Note: the PDK is modified. The flow below ran on IHP SG13G2 with a modified .lib file, in which the cells' delays, pin capacitances and power were randomly rescaled. The results are therefore not those of the original IHP SG13G2. The other PDK files (.lef, .gds, wire RC) are unchanged.

File: config.mk
export PLATFORM = ihp-sg13g2
export DESIGN_NAME = uart_core
export DESIGN_NICKNAME = d
export VERILOG_FILES = /design/src/rtl/uart_pkg.sv /design/src/rtl/uart_rx.sv /design/src/rtl/uart_core.sv
export SDC_FILE = /design/constraint.sdc
export NUM_CORES = 1
export LEC_CHECK = 0
export BUFFER_PORTS_ARGS = -buffer_cell sg13g2_buf_4
export CAP_MARGIN = 5
export CELL_PAD_IN_SITES_DETAIL_PLACEMENT = 1
export CELL_PAD_IN_SITES_GLOBAL_PLACEMENT = 1
export CORE_MARGIN = 20
export CORE_UTILIZATION = 53
export CTS_BUF_LIST = sg13g2_buf_4 sg13g2_buf_8
export DETAILED_ROUTE_END_ITERATION = 16
export LIB_FILES = /design/modified/sg13g2_stdcell_typ_1p20V_25C.lib
export PLACE_DENSITY_LB_ADDON = 0.1
export SKIP_LAST_GASP = 1
export SLEW_MARGIN = 40
export SYNTH_ARGS = -nofsm -noshare
export SYNTH_HDL_FRONTEND = slang
export SYNTH_SLANG_ARGS = --single-unit
File: constraint.sdc
create_clock -name clk -period 2.3 [get_ports clk]
set_input_delay 0 -clock clk [delete_from_list [all_inputs] [get_ports clk]]
set_output_delay 0 -clock clk [all_outputs]
set_load 0.03 [all_outputs]
File: src/rtl/uart_pkg.sv
// uart_pkg: shared FSM state types and frame constants for the 8N1 UART
package uart_pkg;
    localparam int DATA_BITS = 8;
    localparam logic START_BIT = 1'b0;
    localparam logic STOP_BIT = 1'b1;
    typedef enum logic [1:0] {TX_IDLE, TX_START, TX_DATA, TX_STOP} tx_state_t;
    typedef enum logic [1:0] {RX_IDLE, RX_START, RX_DATA, RX_STOP} rx_state_t;
endpackage

File: src/rtl/uart_rx.sv
// uart_rx: rxd synchronizer, mid-bit sampling receive FSM, rxdata hold and rts
module uart_rx
    import uart_pkg::*;
#(
    parameter int BIT_CLK = 8
) (
    input  logic       clk,
    input  logic       rst,
    input  logic       rxd,
    output logic [7:0] rxdata,
    output logic       rts
);
    localparam int W = $clog2(BIT_CLK) + 1;
    rx_state_t state_q, state_d;
    logic [W-1:0] cnt_q, cnt_d;
    logic [2:0] bit_q, bit_d;
    logic [7:0] shift_q, shift_d, rxdata_q, rxdata_d;
    logic s1_q, s2_q, err_q, err_d, rts_q;
    logic half_end, bit_end;
    assign half_end = cnt_q == W'(BIT_CLK / 2 - 1);
    assign bit_end = cnt_q == W'(BIT_CLK - 1);
    always_comb begin
        state_d = state_q;
        cnt_d = cnt_q + W'(1);
        bit_d = bit_q;
        shift_d = shift_q;
        rxdata_d = rxdata_q;
        err_d = err_q;
        case (state_q)
            RX_IDLE: begin
                cnt_d = '0;
                err_d = err_q & ~s2_q;
                if (!err_q && !s2_q) state_d = RX_START;
            end
            RX_START: if (half_end) begin
                cnt_d = '0;
                bit_d = '0;
                state_d = s2_q ? RX_IDLE : RX_DATA;
            end
            RX_DATA: if (bit_end) begin
                cnt_d = '0;
                shift_d = {s2_q, shift_q[7:1]};
                bit_d = bit_q + 3'd1;
                if (bit_q == 3'(DATA_BITS - 1)) state_d = RX_STOP;
            end
            RX_STOP: if (bit_end) begin
                cnt_d = '0;
                state_d = RX_IDLE;
                // a bad stop bit drops the byte and blocks re-arming until the line idles high
                if (s2_q == STOP_BIT) rxdata_d = shift_q;
                else err_d = 1'b1;
            end
            default: state_d = RX_IDLE;
        endcase
    end
    always_ff @(posedge clk) begin
        if (rst) begin
            s1_q <= 1'b1;
            s2_q <= 1'b1;
            state_q <= RX_IDLE;
            cnt_q <= '0;
            bit_q <= '0;
            shift_q <= '0;
            rxdata_q <= '0;
            err_q <= 1'b0;
            rts_q <= 1'b0;
        end else begin
            s1_q <= rxd;
            s2_q <= s1_q;
            state_q <= state_d;
            cnt_q <= cnt_d;
            bit_q <= bit_d;
            shift_q <= shift_d;
            rxdata_q <= rxdata_d;
            err_q <= err_d;
            rts_q <= state_q == RX_IDLE;
        end
    end
    assign rxdata = rxdata_q;
    assign rts = rts_q;
endmodule

File: src/rtl/uart_core.sv
// uart_core: 8N1 UART transceiver; a frame starts whenever txdata differs from the last byte sent
module uart_core
    import uart_pkg::*;
#(
    parameter int BIT_CLK = 8
) (
    input  logic       clk,
    input  logic       rst,
    input  logic [7:0] txdata,
    output logic       txd,
    input  logic       cts,
    input  logic       rxd,
    output logic [7:0] rxdata,
    output logic       rts
);
    localparam int W = $clog2(BIT_CLK) + 1;
    tx_state_t state_q, state_d;
    logic [W-1:0] cnt_q, cnt_d;
    logic [2:0] bit_q, bit_d;
    logic [7:0] shift_q, shift_d, last_q, last_d;
    logic txd_q, txd_d, bit_end;
    assign bit_end = cnt_q == W'(BIT_CLK - 1);
    always_comb begin
        state_d = state_q;
        cnt_d = bit_end ? '0 : cnt_q + W'(1);
        bit_d = bit_q;
        shift_d = shift_q;
        last_d = last_q;
        txd_d = txd_q;
        case (state_q)
            TX_IDLE: begin
                cnt_d = '0;
                if (txdata != last_q && cts) begin
                    state_d = TX_START;
                    shift_d = txdata;
                    last_d = txdata;
                    txd_d = START_BIT;
                end
            end
            TX_START: if (bit_end) begin
                state_d = TX_DATA;
                bit_d = '0;
                txd_d = shift_q[0];
                shift_d = shift_q >> 1;
            end
            TX_DATA: if (bit_end) begin
                if (bit_q == 3'(DATA_BITS - 1)) begin
                    state_d = TX_STOP;
                    txd_d = STOP_BIT;
                end else begin
                    bit_d = bit_q + 3'd1;
                    txd_d = shift_q[0];
                    shift_d = shift_q >> 1;
                end
            end
            TX_STOP: if (bit_end) state_d = TX_IDLE;
            default: state_d = TX_IDLE;
        endcase
    end
    always_ff @(posedge clk) begin
        if (rst) begin
            state_q <= TX_IDLE;
            cnt_q <= '0;
            bit_q <= '0;
            shift_q <= '0;
            last_q <= '0;
            txd_q <= 1'b1;
        end else begin
            state_q <= state_d;
            cnt_q <= cnt_d;
            bit_q <= bit_d;
            shift_q <= shift_d;
            last_q <= last_d;
            txd_q <= txd_d;
        end
    end
    assign txd = txd_q;
    uart_rx #(.BIT_CLK(BIT_CLK)) u_rx (
        .clk(clk),
        .rst(rst),
        .rxd(rxd),
        .rxdata(rxdata),
        .rts(rts)
    );
endmodule

File: ihp-sg13g2_excerpts/config.mk
# Some lines of ihp-sg13g2/config.mk
# The design's config.mk overrides what is set with ?=.
export DONT_USE_CELLS += \
sg13g2_lgcp_1 \
sg13g2_sighold \
sg13g2_slgcp_1 \
sg13g2_dfrbp_2
export MIN_ROUTING_LAYER    ?= Metal2
export MAX_ROUTING_LAYER    ?= Metal5
File: ihp-sg13g2_excerpts/tech.lef
# Some lines of ihp-sg13g2/lef/sg13g2_tech.lef
LAYER Metal2
  TYPE ROUTING ;
  DIRECTION VERTICAL ;
  PITCH 0.48 ;
  WIDTH 0.20 ;
END Metal2
LAYER Metal3
  TYPE ROUTING ;
  DIRECTION HORIZONTAL ;
  PITCH 0.42 ;
  WIDTH 0.20 ;
END Metal3
LAYER Metal4
  TYPE ROUTING ;
  DIRECTION VERTICAL ;
  PITCH 0.48 ;
  WIDTH 0.20 ;
END Metal4
LAYER Metal5
  TYPE ROUTING ;
  DIRECTION HORIZONTAL ;
  PITCH 0.42 ;
  WIDTH 0.20 ;
END Metal5
# Some lines of ihp-sg13g2/lef/sg13g2_stdcell.lef
SITE CoreSite
  CLASS CORE ;
  SIZE 0.48 BY 3.78 ;
END CoreSite
File: ihp-sg13g2_excerpts/setRC.tcl
# Some lines of ihp-sg13g2/setRC.tcl
# Resistance in kohm and capacitance in pF, per um of wire. Final timing uses extracted values instead.
set_layer_rc -layer Metal2 -resistance 2.53519E-03 -capacitance 1.69121E-04
set_layer_rc -layer Metal3 -resistance 1.54329E-03 -capacitance 1.82832E-04
set_layer_rc -layer Metal4 -resistance 6.31424E-04 -capacitance 1.66454E-04
set_layer_rc -layer Metal5 -resistance 6.84051E-04 -capacitance 8.57431E-05
set_wire_rc -signal -resistance 2.07259E-03 -capacitance 1.73072E-04
set_wire_rc -clock -resistance 2.48603E-03 -capacitance 1.44812E-04
File: ihp-sg13g2_excerpts/modified/cells.lib
/* modified .lib (not the original values) */
/* Excerpt of the modified library that the flow read. It holds, for a selection of cell families,
   the type with the most total area after synthesis of the first run. Some cells of the worst setup
   path after synthesis of the first run are included. Some of that path's arcs have their delay
   table, with only the index points near the path's slews and loads. The other tables are samples,
   cut to their first index points. Other cells, attributes and tables are omitted. */
/* /design/modified/sg13g2_stdcell_typ_1p20V_25C.lib (modified) */
library (sg13g2_stdcell_typ_1p20V_25C) {
  delay_model : table_lookup;
  capacitive_load_unit (1,pf);
  leakage_power_unit : "1pW";
  time_unit : "1ns";
  voltage_unit : "1V";
  nom_voltage : 1.2;
  power_lut_template (POWER_7x7ds1) {
    variable_1 : input_transition_time;
    variable_2 : total_output_net_capacitance;
  }
  lu_table_template (TIMING_DELAY_7x7ds1) {
    variable_1 : input_net_transition;
    variable_2 : total_output_net_capacitance;
  }
  power_lut_template (passive_POWER_7x1ds1) {
    variable_1 : input_transition_time;
  }
  cell (sg13g2_a21oi_1) {
    area : 9.072;
    cell_leakage_power : 165.992;
    pin (Y) {
      direction : "output";
      function : "!((A1*A2)+B1)";
      timing () {
        related_pin : "A2";
        timing_sense : negative_unate;
        timing_type : combinational;
        cell_fall (TIMING_DELAY_7x7ds1) {
          index_1 ("0.0186, 0.0966");
          index_2 ("0.001, 0.0234");
          values ( \
            "0.0511599, 0.161744", \
            "0.0848545, 0.205432" \
          );
        }
      }
      internal_power () {
        related_pin : "B1";
        rise_power (POWER_7x7ds1) {
          index_1 ("0.0186, 0.0966, 0.174");
          index_2 ("0.001, 0.0234, 0.039");
          values ( \
            "0.00315284, 0.00378189, 0.00372386", \
            "0.00306927, 0.00343201, 0.00349954", \
            "0.00328577, 0.00332439, 0.00340805" \
          );
        }
      }
    }
    pin (A1) {
      direction : "input";
      capacitance : 0.00210974;
    }
    pin (A2) {
      direction : "input";
      capacitance : 0.00213464;
    }
    pin (B1) {
      direction : "input";
      capacitance : 0.0020148;
    }
  }
  cell (sg13g2_and3_1) {
    area : 12.7008;
    pin (X) {
      direction : "output";
      function : "(A*B*C)";
      timing () {
        related_pin : "B";
        timing_sense : positive_unate;
        timing_type : combinational;
        cell_rise (TIMING_DELAY_7x7ds1) {
          index_1 ("0.0186, 0.0966, 0.174, 0.3294");
          index_2 ("0.001, 0.0234");
          values ( \
            "0.159559, 0.281061", \
            "0.208947, 0.33161", \
            "0.245615, 0.370958", \
            "0.300308, 0.430662" \
          );
        }
      }
    }
    pin (A) {
      direction : "input";
      capacitance : 0.00197786;
    }
    pin (B) {
      direction : "input";
      capacitance : 0.00196124;
    }
    pin (C) {
      direction : "input";
      capacitance : 0.00196753;
    }
  }
  cell (sg13g2_and4_1) {
    area : 14.5152;
    cell_leakage_power : 180.772;
    pin (X) {
      direction : "output";
      function : "(A*B*C*D)";
    }
    pin (A) {
      direction : "input";
      capacitance : 0.00184842;
    }
    pin (B) {
      direction : "input";
      capacitance : 0.00194672;
    }
    pin (C) {
      direction : "input";
      capacitance : 0.00194313;
    }
    pin (D) {
      direction : "input";
      capacitance : 0.00194934;
    }
  }
  cell (sg13g2_buf_8) {
    area : 23.5872;
    cell_leakage_power : 477.956;
    pin (X) {
      direction : "output";
      function : "A";
      timing () {
        related_pin : "A";
        timing_sense : positive_unate;
        timing_type : combinational;
        cell_rise (TIMING_DELAY_7x7ds1) {
          index_1 ("0.0186, 0.0966");
          index_2 ("0.001, 0.1872, 0.312");
          values ( \
            "0.0933036, 0.214947, 0.288205", \
            "0.156443, 0.280051, 0.35306" \
          );
        }
      }
    }
    pin (A) {
      direction : "input";
      capacitance : 0.00668131;
    }
  }
  cell (sg13g2_dfrbpq_1) {
    area : 48.9888;
    cell_leakage_power : 495.201;
    pin (Q) {
      direction : "output";
      function : "IQ";
      timing () {
        related_pin : "CLK";
        timing_sense : non_unate;
        timing_type : rising_edge;
        cell_fall (TIMING_DELAY_7x7ds1) {
          index_1 ("0.0186, 0.0966, 0.174");
          index_2 ("0.001, 0.0234");
          values ( \
            "0.158914, 0.215392", \
            "0.197651, 0.254259", \
            "0.223692, 0.28027" \
          );
        }
      }
    }
    pin (CLK) {
      direction : "input";
      capacitance : 0.00182799;
      internal_power () {
        rise_power (passive_POWER_7x1ds1) {
          index_1 ("0.0186, 0.0966, 0.174");
          values ( \
            "0.0113782, 0.0109803, 0.0110075" \
          );
        }
      }
    }
    pin (D) {
      direction : "input";
      capacitance : 0.000936949;
    }
    pin (RESET_B) {
      direction : "input";
      capacitance : 0.0033572;
    }
    ff (IQ,IQN) {
      clear : "RESET_B'";
      clocked_on : "CLK";
      next_state : "D";
    }
  }
  cell (sg13g2_inv_1) {
    area : 5.4432;
    cell_leakage_power : 88.8345;
    pin (Y) {
      direction : "output";
      function : "!(A)";
      timing () {
        related_pin : "A";
        timing_sense : negative_unate;
        timing_type : combinational;
        cell_rise (TIMING_DELAY_7x7ds1) {
          index_1 ("0.0186, 0.0966, 0.174");
          index_2 ("0.001, 0.0234, 0.039");
          values ( \
            "0.0359882, 0.14857, 0.22424", \
            "0.0697084, 0.222913, 0.301598", \
            "0.0865538, 0.281803, 0.369665" \
          );
        }
      }
    }
    pin (A) {
      direction : "input";
      capacitance : 0.00237998;
    }
  }
  cell (sg13g2_mux2_1) {
    area : 18.144;
    cell_leakage_power : 251.266;
    pin (X) {
      direction : "output";
      function : "(!S*A0)+(S*A1)";
      timing () {
        related_pin : "A0";
        timing_sense : positive_unate;
        timing_type : combinational;
        cell_rise (TIMING_DELAY_7x7ds1) {
          index_1 ("0.0186, 0.0966, 0.174");
          index_2 ("0.001, 0.0234");
          values ( \
            "0.126753, 0.240055", \
            "0.18373, 0.297566", \
            "0.222503, 0.337772" \
          );
        }
      }
    }
    pin (A0) {
      direction : "input";
      capacitance : 0.00183516;
    }
    pin (A1) {
      direction : "input";
      capacitance : 0.00190384;
    }
    pin (S) {
      direction : "input";
      capacitance : 0.0033332;
    }
  }
  cell (sg13g2_nand2_1) {
    area : 7.2576;
    cell_leakage_power : 82.8705;
    pin (Y) {
      direction : "output";
      function : "!(A*B)";
      internal_power () {
        related_pin : "B";
        rise_power (POWER_7x7ds1) {
          index_1 ("0.0186, 0.0966");
          index_2 ("0.001, 0.0234, 0.039");
          values ( \
            "0.00251278, 0.00270283, 0.00267104", \
            "0.00231626, 0.00252747, 0.00253417" \
          );
        }
      }
    }
    pin (A) {
      direction : "input";
      capacitance : 0.00196243;
    }
    pin (B) {
      direction : "input";
      capacitance : 0.00202512;
    }
  }
  cell (sg13g2_nand2b_1) {
    area : 9.072;
    pin (Y) {
      direction : "output";
      function : "!(!A_N*B)";
      timing () {
        related_pin : "A_N";
        timing_sense : positive_unate;
        timing_type : combinational;
        cell_rise (TIMING_DELAY_7x7ds1) {
          index_1 ("0.0186, 0.0966, 0.174");
          index_2 ("0.001, 0.0234, 0.039");
          values ( \
            "0.0765722, 0.172818, 0.236793", \
            "0.125598, 0.222683, 0.286934", \
            "0.156518, 0.254491, 0.31864" \
          );
        }
      }
    }
    pin (A_N) {
      direction : "input";
      capacitance : 0.00152468;
    }
    pin (B) {
      direction : "input";
      capacitance : 0.00205725;
    }
  }
  cell (sg13g2_nor2_1) {
    area : 7.2576;
    cell_leakage_power : 76.2896;
    pin (Y) {
      direction : "output";
      function : "!(A+B)";
    }
    pin (A) {
      direction : "input";
      capacitance : 0.00264539;
    }
    pin (B) {
      direction : "input";
      capacitance : 0.00253958;
    }
  }
  cell (sg13g2_nor2_2) {
    area : 10.8864;
    pin (Y) {
      direction : "output";
      function : "!(A+B)";
      timing () {
        related_pin : "B";
        timing_sense : negative_unate;
        timing_type : combinational;
        cell_rise (TIMING_DELAY_7x7ds1) {
          index_1 ("0.0966, 0.174, 0.3294, 0.6408");
          index_2 ("0.001, 0.0234");
          values ( \
            "0.0680921, 0.175879", \
            "0.0820327, 0.213329", \
            "0.101366, 0.270596", \
            "0.126749, 0.351806" \
          );
        }
      }
    }
    pin (A) {
      direction : "input";
      capacitance : 0.00504889;
    }
    pin (B) {
      direction : "input";
      capacitance : 0.00487576;
    }
  }
  cell (sg13g2_o21ai_1) {
    area : 9.072;
    cell_leakage_power : 112.71;
    pin (Y) {
      direction : "output";
      function : "!((A1+A2)*B1)";
      timing () {
        related_pin : "A1";
        timing_sense : negative_unate;
        timing_type : combinational;
        cell_rise (TIMING_DELAY_7x7ds1) {
          index_1 ("0.0186, 0.0966, 0.174");
          index_2 ("0.001, 0.0234");
          values ( \
            "0.0895676, 0.29966", \
            "0.127767, 0.343083", \
            "0.152605, 0.380245" \
          );
        }
      }
    }
    pin (A1) {
      direction : "input";
      capacitance : 0.00276467;
    }
    pin (A2) {
      direction : "input";
      capacitance : 0.00273929;
    }
    pin (B1) {
      direction : "input";
      capacitance : 0.0026319;
    }
  }
  cell (sg13g2_or2_1) {
    area : 9.072;
    cell_leakage_power : 165.449;
    pin (X) {
      direction : "output";
      function : "(A+B)";
      timing () {
        related_pin : "A";
        timing_sense : positive_unate;
        timing_type : combinational;
        cell_rise (TIMING_DELAY_7x7ds1) {
          index_1 ("0.0186, 0.0966");
          index_2 ("0.001, 0.0234, 0.039");
          values ( \
            "0.0845501, 0.183511, 0.248661", \
            "0.140296, 0.240042, 0.305271" \
          );
        }
      }
    }
    pin (A) {
      direction : "input";
      capacitance : 0.00239469;
    }
    pin (B) {
      direction : "input";
      capacitance : 0.00222821;
    }
  }
  cell (sg13g2_tiehi) {
    area : 7.2576;
    cell_leakage_power : 59.8081;
    pin (L_HI) {
      direction : "output";
      function : "1";
    }
  }
  cell (sg13g2_xor2_1) {
    area : 14.5152;
    cell_leakage_power : 218.084;
    pin (X) {
      direction : "output";
      function : "(A^B)";
      timing () {
        related_pin : "A";
        timing_sense : non_unate;
        timing_type : combinational;
        cell_rise (TIMING_DELAY_7x7ds1) {
          index_1 ("0.0186, 0.0966");
          index_2 ("0.001, 0.0234");
          values ( \
            "0.062837, 0.204014", \
            "0.0934534, 0.239431" \
          );
        }
      }
    }
    pin (A) {
      direction : "input";
      capacitance : 0.00436641;
    }
    pin (B) {
      direction : "input";
      capacitance : 0.00390306;
    }
  }
}
(results with the modified .lib)
## Cells and area after synthesis of the first run, for the excerpt's cell types

Cells by type:

| cell type | number | total area (µm²) |
|---|---|---|
| dfrbpq_1 | 55 | 2694.4 |
| a21oi_1 | 37 | 335.7 |
| nand2_1 | 44 | 319.3 |
| nand2b_1 | 18 | 163.3 |
| nor2_1 | 22 | 159.7 |
| mux2_1 | 8 | 145.2 |
| xor2_1 | 10 | 145.2 |
| buf_8 | 5 | 117.9 |
| o21ai_1 | 11 | 99.8 |
| inv_1 | 12 | 65.3 |
| and4_1 | 3 | 43.5 |
| or2_1 | 4 | 36.3 |
| and3_1 | 2 | 25.4 |
| nor2_2 | 1 | 10.9 |
| tiehi | 1 | 7.3 |
| types not in the excerpt (16) | 58 | 631.4 |
| all cells | 291 | 5000.4 |

## Slew, load and delay along the worst setup path after synthesis of the first run

No wires, ideal clock.

- Path kind: register to register
- Launch clock arrival: 0.0000 ns

Arc by arc:

| cell type | pins | transitions | slew at the input (ns) | output load (pF) | cell delay (ns) | arrival at the output (ns) |
|---|---|---|---|---|---|---|
| dfrbpq_1 | CLK->Q | rise->fall | 0.0000 | 0.0110 | 0.1750 | 0.1750 |
| nand3b_1 | A_N->Y | fall->fall | 0.0446 | 0.0127 | 0.2337 | 0.4087 |
| nor2_2 | B->Y | fall->rise | 0.1941 | 0.0105 | 0.1424 | 0.5511 |
| and3_1 | B->X | rise->rise | 0.1187 | 0.0068 | 0.2513 | 0.8024 |
| buf_8 | A->X | rise->rise | 0.0771 | 0.0161 | 0.1506 | 0.9531 |
| buf_8 | A->X | rise->rise | 0.0407 | 0.0199 | 0.1236 | 1.0767 |
| nand2b_1 | A_N->Y | rise->rise | 0.0409 | 0.0022 | 0.0956 | 1.1723 |
| a21oi_1 | A2->Y | rise->fall | 0.0612 | 0.0009 | 0.0692 | 1.2416 |

- Arrival: 1.2416 ns
- Required time: 2.1655 ns
- Setup slack: 0.9240 ns

(results with the modified .lib)
==> results of run 1 <==
through the flow:
| stage | worst slack, ps | util, % | instances | hold WS, ps |
|---|---|---|---|---|
| 2_1_floorplan | 924 | - | 345 | 121 |
| 4_1_cts | 466 | 67.5 | 390 | 59.8 |
| 5_1_grt | 288 | 67.5 | 390 | 107 |
| 3_5_place_dp | 496 | 63.9 | 369 | 239 |
| 6_report | 461 | 67.5 | 390 | 85.6 |
| 3_3_place_gp | 603 | 63.9 | 369 | 234 |
cell usage after synthesis (all sizes together):
cell type  instances
a21o               2
a21oi             37
a221oi            10
a22oi              1
and2               4
and3               2
and4               3
buf               15
dfrbpq            55
inv               12
mux2               8
nand2             45
nand2b            18
nand3              6
nand3b             1
nand4              2
nor2              23
nor2b              1
nor3              12
nor4               4
o21ai             11
or2                4
tiehi              1
xnor2              4
xor2              10
cell families (layout without fill, tap and decap cells):
logic type	after synthesis	in the layout	share of synthesized area (%)
flip-flops	55	55	53.9
other	1	55	0.145
multiplexers	8	8	2.90
AO/OA/AOI/OAI	61	61	12.3
XOR/XNOR	14	14	4.06
buffers and inverters	27	72	5.41
AND/OR/NAND/NOR	125	125	21.3
power by group:
part           switching [mW]  internal, mW  total, mW
sequential             0.0108          1.35       1.36
clock                   0.160         0.151      0.311
combinational          0.0567        0.0649      0.122
total                   0.228          1.56       1.79
cells in the final DEF, fill, tap and decap left out:
cell and count:
sg13g2_a21o_1 2, sg13g2_a21oi_1 37, sg13g2_a221oi_1 10, sg13g2_a22oi_1 1, sg13g2_and2_1 4, sg13g2_and3_1 2, sg13g2_and4_1 3, sg13g2_buf_1 18
sg13g2_buf_4 30, sg13g2_dfrbpq_1 55, sg13g2_dlygate4sd3_1 11, sg13g2_inv_1 13, sg13g2_mux2_1 8, sg13g2_nand2_1 44, sg13g2_nand2_2 1, sg13g2_nand2b_1 18
sg13g2_nand3_1 6, sg13g2_nand3b_1 1, sg13g2_nand4_1 2, sg13g2_nor2_1 22, sg13g2_nor2_2 1, sg13g2_nor2b_1 1, sg13g2_nor3_1 11, sg13g2_nor3_2 1
sg13g2_nor4_1 4, sg13g2_o21ai_1 11, sg13g2_or2_1 4, sg13g2_tiehi 55, sg13g2_xnor2_1 4, sg13g2_xor2_1 10
cell type report:
| class | instances | area, µm² | area share, % |
|---|---|---|---|
| Clock buffer | 9 | 131 | 2.20 |
| Clock inverter | 1 | 5.44 | 0.0917 |
| Inverter | 12 | 65.3 | 1.10 |
| Multi-Input combinational cell | 208 | 2030 | 34.2 |
| Sequential cell | 55 | 2690 | 45.4 |
| Tie cell | 55 | 399 | 6.72 |
| Timing Repair Buffer | 50 | 615 | 10.4 |
per-layer routing:
metal   vias up  share of wire (%)  GRT usage (%)
Metal4        0                1.2              0
Metal3       22                 39           9.38
Metal2     1013                 60           19.0
Metal1     1177                  -              -
Metal5        -                  0              0
flip-flops by register name, summed over array words and instances, names as in the netlist, 3 cells and up:
register / flops
bit_q: 3
u_rx.cnt_q: 4
shift_q: 8
u_rx.shift_q: 8
last_q: 8
u_rx.rxdata: 8
cnt_q: 4
u_rx.bit_q: 3
worst paths after layout:
kind	from	end	cells after the start
worst max-delay path	u_rx.cnt_q[3]	u_rx.shift_q[1]	6
worst max register to register	u_rx.cnt_q[3]	u_rx.shift_q[1]	6
worst min-delay path	cts	state_q[0]	5
worst min register to register	cnt_q[0]	cnt_q[0]	1
worst reg2reg max path: stages (launching register included):
cell and delay [ps]:
sg13g2_dfrbpq_1 230, sg13g2_nand3b_1 270, sg13g2_nor3_1 280, sg13g2_buf_1 330, sg13g2_buf_1 330, sg13g2_nand2b_1 180
sg13g2_a21oi_1 90
==> results.json, run 1 <==
{
  "reg2reg_slack_ps": 460,
  "slew-limit-headroom_pct": 85.0,
  "postLayoutCellArea_mm2": 0.00594,
  "die_x_um": 137,
  "tritoncts": "built",
  "routed_length_per_instance_um": 23.5,
  "area_delta_synth_final_pct": 18.8,
  "detail_route.vias_per_cell": 5.67,
  "status": "finished, final reports clean",
  "grt_max_degree": 9,
  "ir_drop_mv": 2.90,
  "rsz0062_at_grt": "false",
  "clock_path_buffers": 2,
  "antenna_found_initial": 0,
  "dr.pass1.iters": 4,
  "netlist.area_leader.share_pct": 53.9,
  "count_of_endpoints_failing_setup_in_the_final_report": 0,
  "cts-root-buf": "sg13g2_buf_4",
  "detailedRoute.firstIterationViolations": 129,
  "synthDominantAreaCellType": "sg13g2_dfrbpq_1",
  "detailedPlacementHpwl_um": 6850,
  "worst_skew_pair.late_latency_ps": 410,
  "placement.io_buffers": 21,
  "timing.clock.skew_ps": 14.0,
  "core_area_mm2": 0.00880,
  "ys_ff_latch": 55,
  "count_of_vias_placed_by_the_detailed_router": 2212,
  "io_pins": 22,
  "static-leakage-power_nw": 165,
  "synth_cell_types": 31,
  "clock_sink_count": 55,
  "metal4RoutedLength_um": 113,
  "critical_path_required_ps": 2570,
  "wl_metal3_um": 3560,
  "layout-drive-gt1-share_pct": 8.46,
  "maxClockFrequency_ghz": 0.544,
  "crit_arrival_ps": 2110,
  "place_congestion": 0.488,
  "layout.nets": 403,
  "drt-total-wl_um": 9180,
  "crit_path_max_fanout": 8,
  "postPlaceCellArea_mm2": 0.00562,
  "grt_remaining_overflow": 0,
  "grt_pass1_wl_um": 14700,
  "taps": 0,
  "row_count": 24,
  "end_kind": "register",
  "ctsHoldBuffers": 11,
  "pins_over_their_fanout_limit": 0,
  "critical_path_class": "register to register",
  "antennaDiodeCount": 0,
  "drtAntennaViolNets": 0,
  "clock_tree.htree_level_count": 3,
  "final_hold_viol_count": 0,
  "power_per_cell_area_mw_per_mm2": 302,
  "grtUsageTotal_pct": 6.78,
  "worst_path_most_repeated_cell": "sg13g2_buf_1",
  "synth.yosys.seq_area_share_pct": 53.9,
  "class_of_the_most_critical_hold_timing_path": "input pin to register",
  "floorplan.die.height_um": 137,
  "grt_pass1_vias": 2342,
  "synthCells": 291,
  "design.die.area_mm2": 0.0188,
  "cp_cell_sequence": "nand3b_1 -> nor3_1 -> buf_1 -> buf_1 -> nand2b_1 -> a21oi_1",
  "ys.warnings.count": 1,
  "timing.critical_path.buf_inv": 2,
  "timing.setup.tns_ps": 0,
  "drc": 0,
  "path_clk_slew_ps": 80,
  "startpoint_type": "register",
  "cap_violations": 0,
  "drt-metal2-wl_um": 5510,
  "syn_avg_cell_area_um2": 17.2,
  "number_of_buffers_added_by_the_clock_tree_synthesis_step": 9,
  "cpMaxStageDelayCell": "sg13g2_buf_1",
  "fillers": 576,
  "slowest_delay_ps": 330,
  "worst_path_dominant_cell_family": "simple AND/OR/NAND/NOR gates",
  "initial_core_util_pct": 56.8,
  "actual_slew_at_the_worst_max_slew_pin_ps": 376,
  "number_of_pins_exceeding_their_max_slew_limit_in_the_final_report": 0,
  "mappedNetlistArea_mm2": 0.00500,
  "final.period_utilization_pct": 80.0,
  "post_cts.resized_instances": 0,
  "report.power.total_mw": 1.79,
  "period_needed_ps": 1840,
  "synth.top_cells.by_area": "sg13g2_dfrbpq_1, sg13g2_a21oi_1, sg13g2_nand2_1, sg13g2_nand2b_1, sg13g2_nor2_1",
  "count_of_buffers_added_by_post_cts_timing_repair_for_setup": 0
}
Power figures use the tool's default switching activity.
==> run 2, diff against run 1 <==
--- a/config.mk
+++ b/config.mk
@@ -10,7 +10,7 @@
 export CELL_PAD_IN_SITES_DETAIL_PLACEMENT = 1
 export CELL_PAD_IN_SITES_GLOBAL_PLACEMENT = 1
 export CORE_MARGIN = 20
-export CORE_UTILIZATION = 53
+export CORE_UTILIZATION = 45
 export CTS_BUF_LIST = sg13g2_buf_4 sg13g2_buf_8
 export DETAILED_ROUTE_END_ITERATION = 16
 export LIB_FILES = /design/modified/sg13g2_stdcell_typ_1p20V_25C.lib
==> constraint.sdc (replaced) <==
create_clock -name clk -period 1.6 [get_ports clk]
set_input_delay 0 -clock clk [delete_from_list [all_inputs] [get_ports clk]]
set_output_delay 0 -clock clk [all_outputs]
set_load 0.03 [all_outputs]
(results with the modified .lib)
==> results.json, run 2 (synthesis gave the netlist of run 1 again) <==
{
  "fillers": 732,
  "clock_tree.htree_level_count": 3,
  "rsz0062_at_grt": "true",
  "crit_path_max_fanout": 8,
  "design.die.area_mm2": 0.0211,
  "floorplan.die.height_um": 145,
  "ir_drop_mv": 3.99,
  "maxClockFrequency_ghz": 0.654,
  "final_hold_viol_count": 0,
  "end_kind": "register",
  "hold_ws_ps": 51.8,
  "critical_path_required_ps": 1840,
  "critical_path_class": "input pin to register",
  "register_area_mm2": 0.00269,
  "die_x_um": 145,
  "period_needed_ps": 1530,
  "dp.cells": 380,
  "detail_route.vias_per_cell": 5.50,
  "slew-limit-headroom_pct": 85.2,
  "io_pins": 22,
  "detailedRoute.firstIterationViolations": 89,
  "count_of_endpoints_failing_setup_in_the_final_report": 0,
  "path_clk_slew_ps": 80,
  "initial_core_util_pct": 46.6,
  "timing.clock.skew_ps": 9.64,
  "cts-root-buf": "sg13g2_buf_4",
  "post_layout_nonfiller_instances": 402,
  "pins_over_their_fanout_limit": 0,
  "number_of_pins_exceeding_their_max_slew_limit_in_the_final_report": 0,
  "crit_arrival_ps": 1770,
  "final_core_util_pct": 56.6,
  "static-leakage-power_nw": 280,
  "layout.nets": 415,
  "routed_length_per_instance_um": 21.4,
  "worst_skew_pair.late_latency_ps": 420,
  "grt_max_degree": 9,
  "power_per_cell_area_mw_per_mm2": 425,
  "detailedPlacementHpwl_um": 6530,
  "drt-total-wl_um": 8600,
  "area_delta_synth_final_pct": 21.5,
  "row_count": 27,
  "dp_worst_setup_slack_ps": -31.0,
  "clock_sink_count": 55,
  "report.power.total_mw": 2.58,
  "count_of_vias_placed_by_the_detailed_router": 2211,
  "grtUsageTotal_pct": 5.73,
  "layout_setup_ws_ps": 69.9,
  "multiInputGateArea_mm2": 0.00205,
  "grt_pass1_vias": 2408,
  "class_of_the_most_critical_hold_timing_path": "input pin to register",
  "tritoncts": "built",
  "number_of_buffers_added_by_the_clock_tree_synthesis_step": 9,
  "placement.io_buffers": 21,
  "cap_violations": 0,
  "drtAntennaViolNets": 0,
  "taps": 0,
  "grt_pass1_wl_um": 14200,
  "reg2reg_slack_ps": 90,
  "layout-drive-gt1-share_pct": 10.4,
  "startpoint_type": "input pin",
  "status": "finished, final reports clean",
  "final_cell_mix": "sg13g2_dfrbpq_1, sg13g2_tiehi, sg13g2_nand2_1, sg13g2_a21oi_1, sg13g2_buf_4",
  "actual_slew_at_the_worst_max_slew_pin_ps": 370,
  "antennaDiodeCount": 0,
  "antenna_found_initial": 0,
  "core_area_mm2": 0.0107,
  "place_congestion": 0.473,
  "grt_remaining_overflow": 0,
  "clock_path_buffers": 2,
  "drc": 0,
  "final.period_utilization_pct": 95.6,
  "dr.pass1.iters": 4
}
[run 2: changes by cell type in the layout (fill, tap and decap cells not counted)]
| cell | before | now |
|---|---|---|
| sg13g2_a21o_1 | 2 | 1 |
| sg13g2_a21o_2 | 0 | 1 |
| sg13g2_buf_1 | 18 | 24 |
| sg13g2_buf_2 | 0 | 5 |
| sg13g2_buf_8 | 0 | 1 |
| sg13g2_nor4_1 | 4 | 2 |
| sg13g2_nor4_2 | 0 | 2 |
[run 2: cell type report]
cell class	instances	share of cell area, %
clock inverter	1	0.0896
inverter	12	1.08
sequential	55	44.4
clock buffer	9	2.15
multi-input combinational	208	33.8
tie	55	6.57
timing repair buffer	62	12.0
[run 2: through the flow]
| stage | cell area, µm² | setup TNS (ps) |
|---|---|---|
| 3_5_place_dp | 5710 | -47.8 |
| 2_1_floorplan | 5390 | 0 |
| 3_3_place_gp | 5710 | 0 |
| 5_1_grt | 6070 | -72.6 |
| 4_1_cts | 6040 | 0 |
| 6_report | 6070 | 0 |
[run 2: power by group]
| group | total [mW] | internal, mW | switching [mW] |
|---|---|---|---|
| Clock | 0.451 | 0.217 | 0.234 |
| Combinational | 0.176 | 0.0965 | 0.0797 |
| Sequential | 1.95 | 1.94 | 0.0146 |
[run 2: worst paths after layout]
path                                    to  startpoint  depth (start not counted)
worst min-delay path            shift_q[4]   txdata[4]                          4
worst max-delay path            shift_q[6]   txdata[1]                          7
worst min register to register    cnt_q[0]    cnt_q[0]                          1
worst max register to register  shift_q[6]    cnt_q[0]                          5
[run 2: critical path, stage by stage]
cell	delay, ps
sg13g2_dlygate4sd3_1	600
sg13g2_buf_4	150
sg13g2_xor2_1	110
sg13g2_nor4_2	190
sg13g2_a21o_2	250
sg13g2_nand2_2	200
sg13g2_a221oi_1	260
[run 2: layer usage]
layer	vias to the layer above	share of wire (%)	routed length (µm)	global-route usage [%]
Metal3	13	42	3580	8.67
Metal5	-	0	0	0
Metal1	1203	-	-	-
Metal4	0	0.63	54	0
Metal2	995	58	4970	15.0
[run 2: repair_timing]
item | 4_1_cts | 5_1_grt
setup buffers | 0 | 1
gates resized for setup | 2 | 5
endpoints found under the hold margin | 12 | 0
pin swaps | 0 | 3
hold buffers | 11 | 0
endpoints found under the setup margin | 7 | 19
==> run 3, diff against run 2 <==
--- a/config.mk
+++ b/config.mk
@@ -10,8 +10,8 @@
 export CELL_PAD_IN_SITES_DETAIL_PLACEMENT = 1
 export CELL_PAD_IN_SITES_GLOBAL_PLACEMENT = 1
 export CORE_MARGIN = 20
-export CORE_UTILIZATION = 45
-export CTS_BUF_LIST = sg13g2_buf_4 sg13g2_buf_8
+export CORE_UTILIZATION = 44
+export CTS_BUF_LIST = sg13g2_buf_8
 export DETAILED_ROUTE_END_ITERATION = 16
 export LIB_FILES = /design/modified/sg13g2_stdcell_typ_1p20V_25C.lib
 export PLACE_DENSITY_LB_ADDON = 0.1
@@ -19,4 +19,5 @@
 export SLEW_MARGIN = 40
 export SYNTH_ARGS = -nofsm -noshare
 export SYNTH_HDL_FRONTEND = slang
+export SYNTH_HIERARCHICAL = 1
 export SYNTH_SLANG_ARGS = --single-unit
(results with the modified .lib)
==> results.json, run 3 <==
{
  "number_of_buffers_added_by_the_clock_tree_synthesis_step": 9,
  "class_of_the_most_critical_hold_timing_path": "input pin to register",
  "io_pins": 22,
  "crit_path_max_fanout": 6,
  "worst-r2r-cell-count": 5,
  "final_core_util_pct": 55.5,
  "cpMaxStageDelayCell": "sg13g2_dlygate4sd3_1",
  "timing.clock.skew_ps": 5.04,
  "slowest_delay_ps": 600,
  "final_hold_viol_count": 0,
  "gr-usage-metal4_pct": 0,
  "drc": 0,
  "grt_remaining_overflow": 0,
  "postLayoutCellArea_mm2": 0.00606,
  "synth.top_cells.by_area": "sg13g2_dfrbpq_1, sg13g2_nand2_1, sg13g2_a21oi_1, sg13g2_a221oi_1, sg13g2_xor2_1",
  "die_x_um": 147,
  "path_clk_slew_ps": 50,
  "clock_tree.htree_level_count": 3,
  "ys_ff_latch": 55,
  "drt-metal2-wl_um": 4850,
  "synth_ff_type": "sg13g2_dfrbpq_1",
  "final.period_utilization_pct": 96.2,
  "grt_max_degree": 9,
  "dr.pass1.iters": 4,
  "number_of_pins_exceeding_their_max_slew_limit_in_the_final_report": 0,
  "reg2reg_slack_ps": 150,
  "antenna_found_initial": 0,
  "rsz0062_at_grt": "true",
  "initial_core_util_pct": 46.3,
  "critical_path_class": "input pin to register",
  "row_count": 27,
  "crit-reg2reg-capture": "u_rx/shift_q[4]",
  "cap_violations": 0,
  "cp_cell_sequence": "dlygate4sd3_1 -> buf_4 -> xor2_1 -> nor4_2 -> a21o_2 -> buf_4 -> nand2_1 -> a21oi_1",
  "placement.io_buffers": 21,
  "design.die.area_mm2": 0.0217,
  "drt-total-wl_um": 8610,
  "postPlaceCellArea_mm2": 0.00568,
  "r2r_start": "u_rx/cnt_q[0]",
  "grt_pass1_vias": 2382,
  "detailedRoute.firstIterationViolations": 106,
  "tritoncts": "built",
  "layout-drive-gt1-share_pct": 11.4,
  "maxClockFrequency_ghz": 0.650,
  "report.power.total_mw": 2.82,
  "grt_pass1_wl_um": 14200,
  "clock_path_buffers": 2,
  "count_of_vias_placed_by_the_detailed_router": 2208,
  "floorplan.die.height_um": 147,
  "layout_commonest_cell": "sg13g2_nand2_1",
  "detail_route.vias_per_cell": 5.59,
  "core_area_mm2": 0.0109,
  "slew-limit-headroom_pct": 85.8,
  "crit_arrival_ps": 1690,
  "synth_cell_types": 32,
  "drtAntennaViolNets": 0,
  "most_used_routing_layer_in_global_routing": "Metal2",
  "post-synth-top-count-cell": "sg13g2_nand2_1",
  "ys.warnings.count": 4,
  "syn_avg_cell_area_um2": 16.9,
  "ir_drop_mv": 5.72,
  "static-leakage-power_nw": 295,
  "netlist.area_leader.share_pct": 53.2,
  "mappedNetlistArea_mm2": 0.00506,
  "area_delta_synth_final_pct": 19.8,
  "synth.cells.most_frequent": "sg13g2_nand2_1, sg13g2_dfrbpq_1, sg13g2_a21oi_1",
  "detailedPlacementHpwl_um": 6220,
  "wl_metal3_um": 3660,
  "final_cell_mix": "sg13g2_nand2_1, sg13g2_dfrbpq_1, sg13g2_tiehi, sg13g2_a21oi_1, sg13g2_nor2_1",
  "worstSetupEndpoint": "last_q[3]",
  "status": "finished, final reports clean",
  "pins_over_their_fanout_limit": 0,
  "taps": 0,
  "use_metal3_pct": 8.59,
  "timing.critical_path.from": "txdata[5]",
  "worst_path_most_repeated_cell": "sg13g2_buf_4",
  "grtUsageTotal_pct": 5.70,
  "actual_slew_at_the_worst_max_slew_pin_ps": 355,
  "power_per_cell_area_mw_per_mm2": 465,
  "routed_length_per_instance_um": 21.8,
  "synthCells": 300,
  "cts-root-buf": "sg13g2_buf_8",
  "synth.yosys.seq_area_share_pct": 53.2,
  "place_congestion": 0.471,
  "critical_path_required_ps": 1750,
  "count_of_endpoints_failing_setup_in_the_final_report": 0,
  "startpoint_type": "input pin",
  "layout.nets": 408,
  "worst_skew_pair.late_latency_ps": 300,
  "antennaDiodeCount": 0,
  "end_kind": "register",
  "grt.metal2_usage_pct": 15.0,
  "synthDominantAreaCellType": "sg13g2_dfrbpq_1",
  "metal4RoutedLength_um": 92,
  "clock_sink_count": 55,
  "period_needed_ps": 1540
}
==> run 3: cells by family (layout without fill, tap and decap cells) <==
family | Yosys count | in the layout | share of synthesized area [%]
AO/OA/AOI/OAI | 68 | 68 | 14.4
XOR/XNOR | 16 | 16 | 4.59
buffers and inverters | 35 | 77 | 5.91
flip-flops | 55 | 55 | 53.2
other | 2 | 55 | 0.287
AND/OR/NAND/NOR | 124 | 124 | 21.6
==> run 3: layer usage <==
layer	up-vias	part of all wire [%]
Metal2	974	56
Metal1	1203	-
Metal3	31	43
Metal4	0	1.1
Metal5	-	0
==> run 3: critical path: cells and delay by family <==
kind	cells	cell delay (ps)
compound gates	2	340
xor+xnor	1	110
buf+inv	3	960
simple gates	2	290
==> run 3: what timing repair did <==
item / in CTS / in global routing
resized for setup: 0 / 3
endpoints found under the setup margin: 0 / 23
endpoints found under the hold margin: 10 / 0
setup buffers: 0 / 2
hold buffers: 9 / 0
==> run 3: area by class of cell <==
class | count | area, µm²
clock buffers | 9 | 212
clock inverters | 1 | 5.44
fillers | 749 | 4860
inverters | 18 | 98.0
multi-input cells | 208 | 2050
flip-flops and latches | 55 | 2690
tie cells | 55 | 399
repair buffers | 49 | 601
==> run 3: how the worst min path moves through the flow <==
| stage | cells past startpoint | end | startpoint |
|---|---|---|---|
| after global routing | 3 | shift_q[3] | txdata[3] |
| after global placement | 3 | last_q[5] | txdata[5] |
| after floorplan | 2 | last_q[0] | txdata[0] |
| final | 3 | shift_q[3] | txdata[3] |
| after CTS | 3 | shift_q[2] | txdata[2] |
| after detailed placement | 3 | last_q[1] | txdata[1] |
==> run 3: power by group <==
part,internal [mW],switching (mW),total [mW]
clock network,0.432,0.258,0.691
logic,0.0830,0.0817,0.165
registers,1.95,0.0134,1.96
==> run 3: through the flow <==
step	setup WS [ps]	setup TNS, ps	hold WS [ps]	cells
after floorplan	360	0	121	353
after global routing	-31.0	-44.6	41.9	395
final	61.6	0	51.3	395
after global placement	183	0	253	374
after CTS	38.3	0	36.6	393
after detailed placement	106	0	263	374
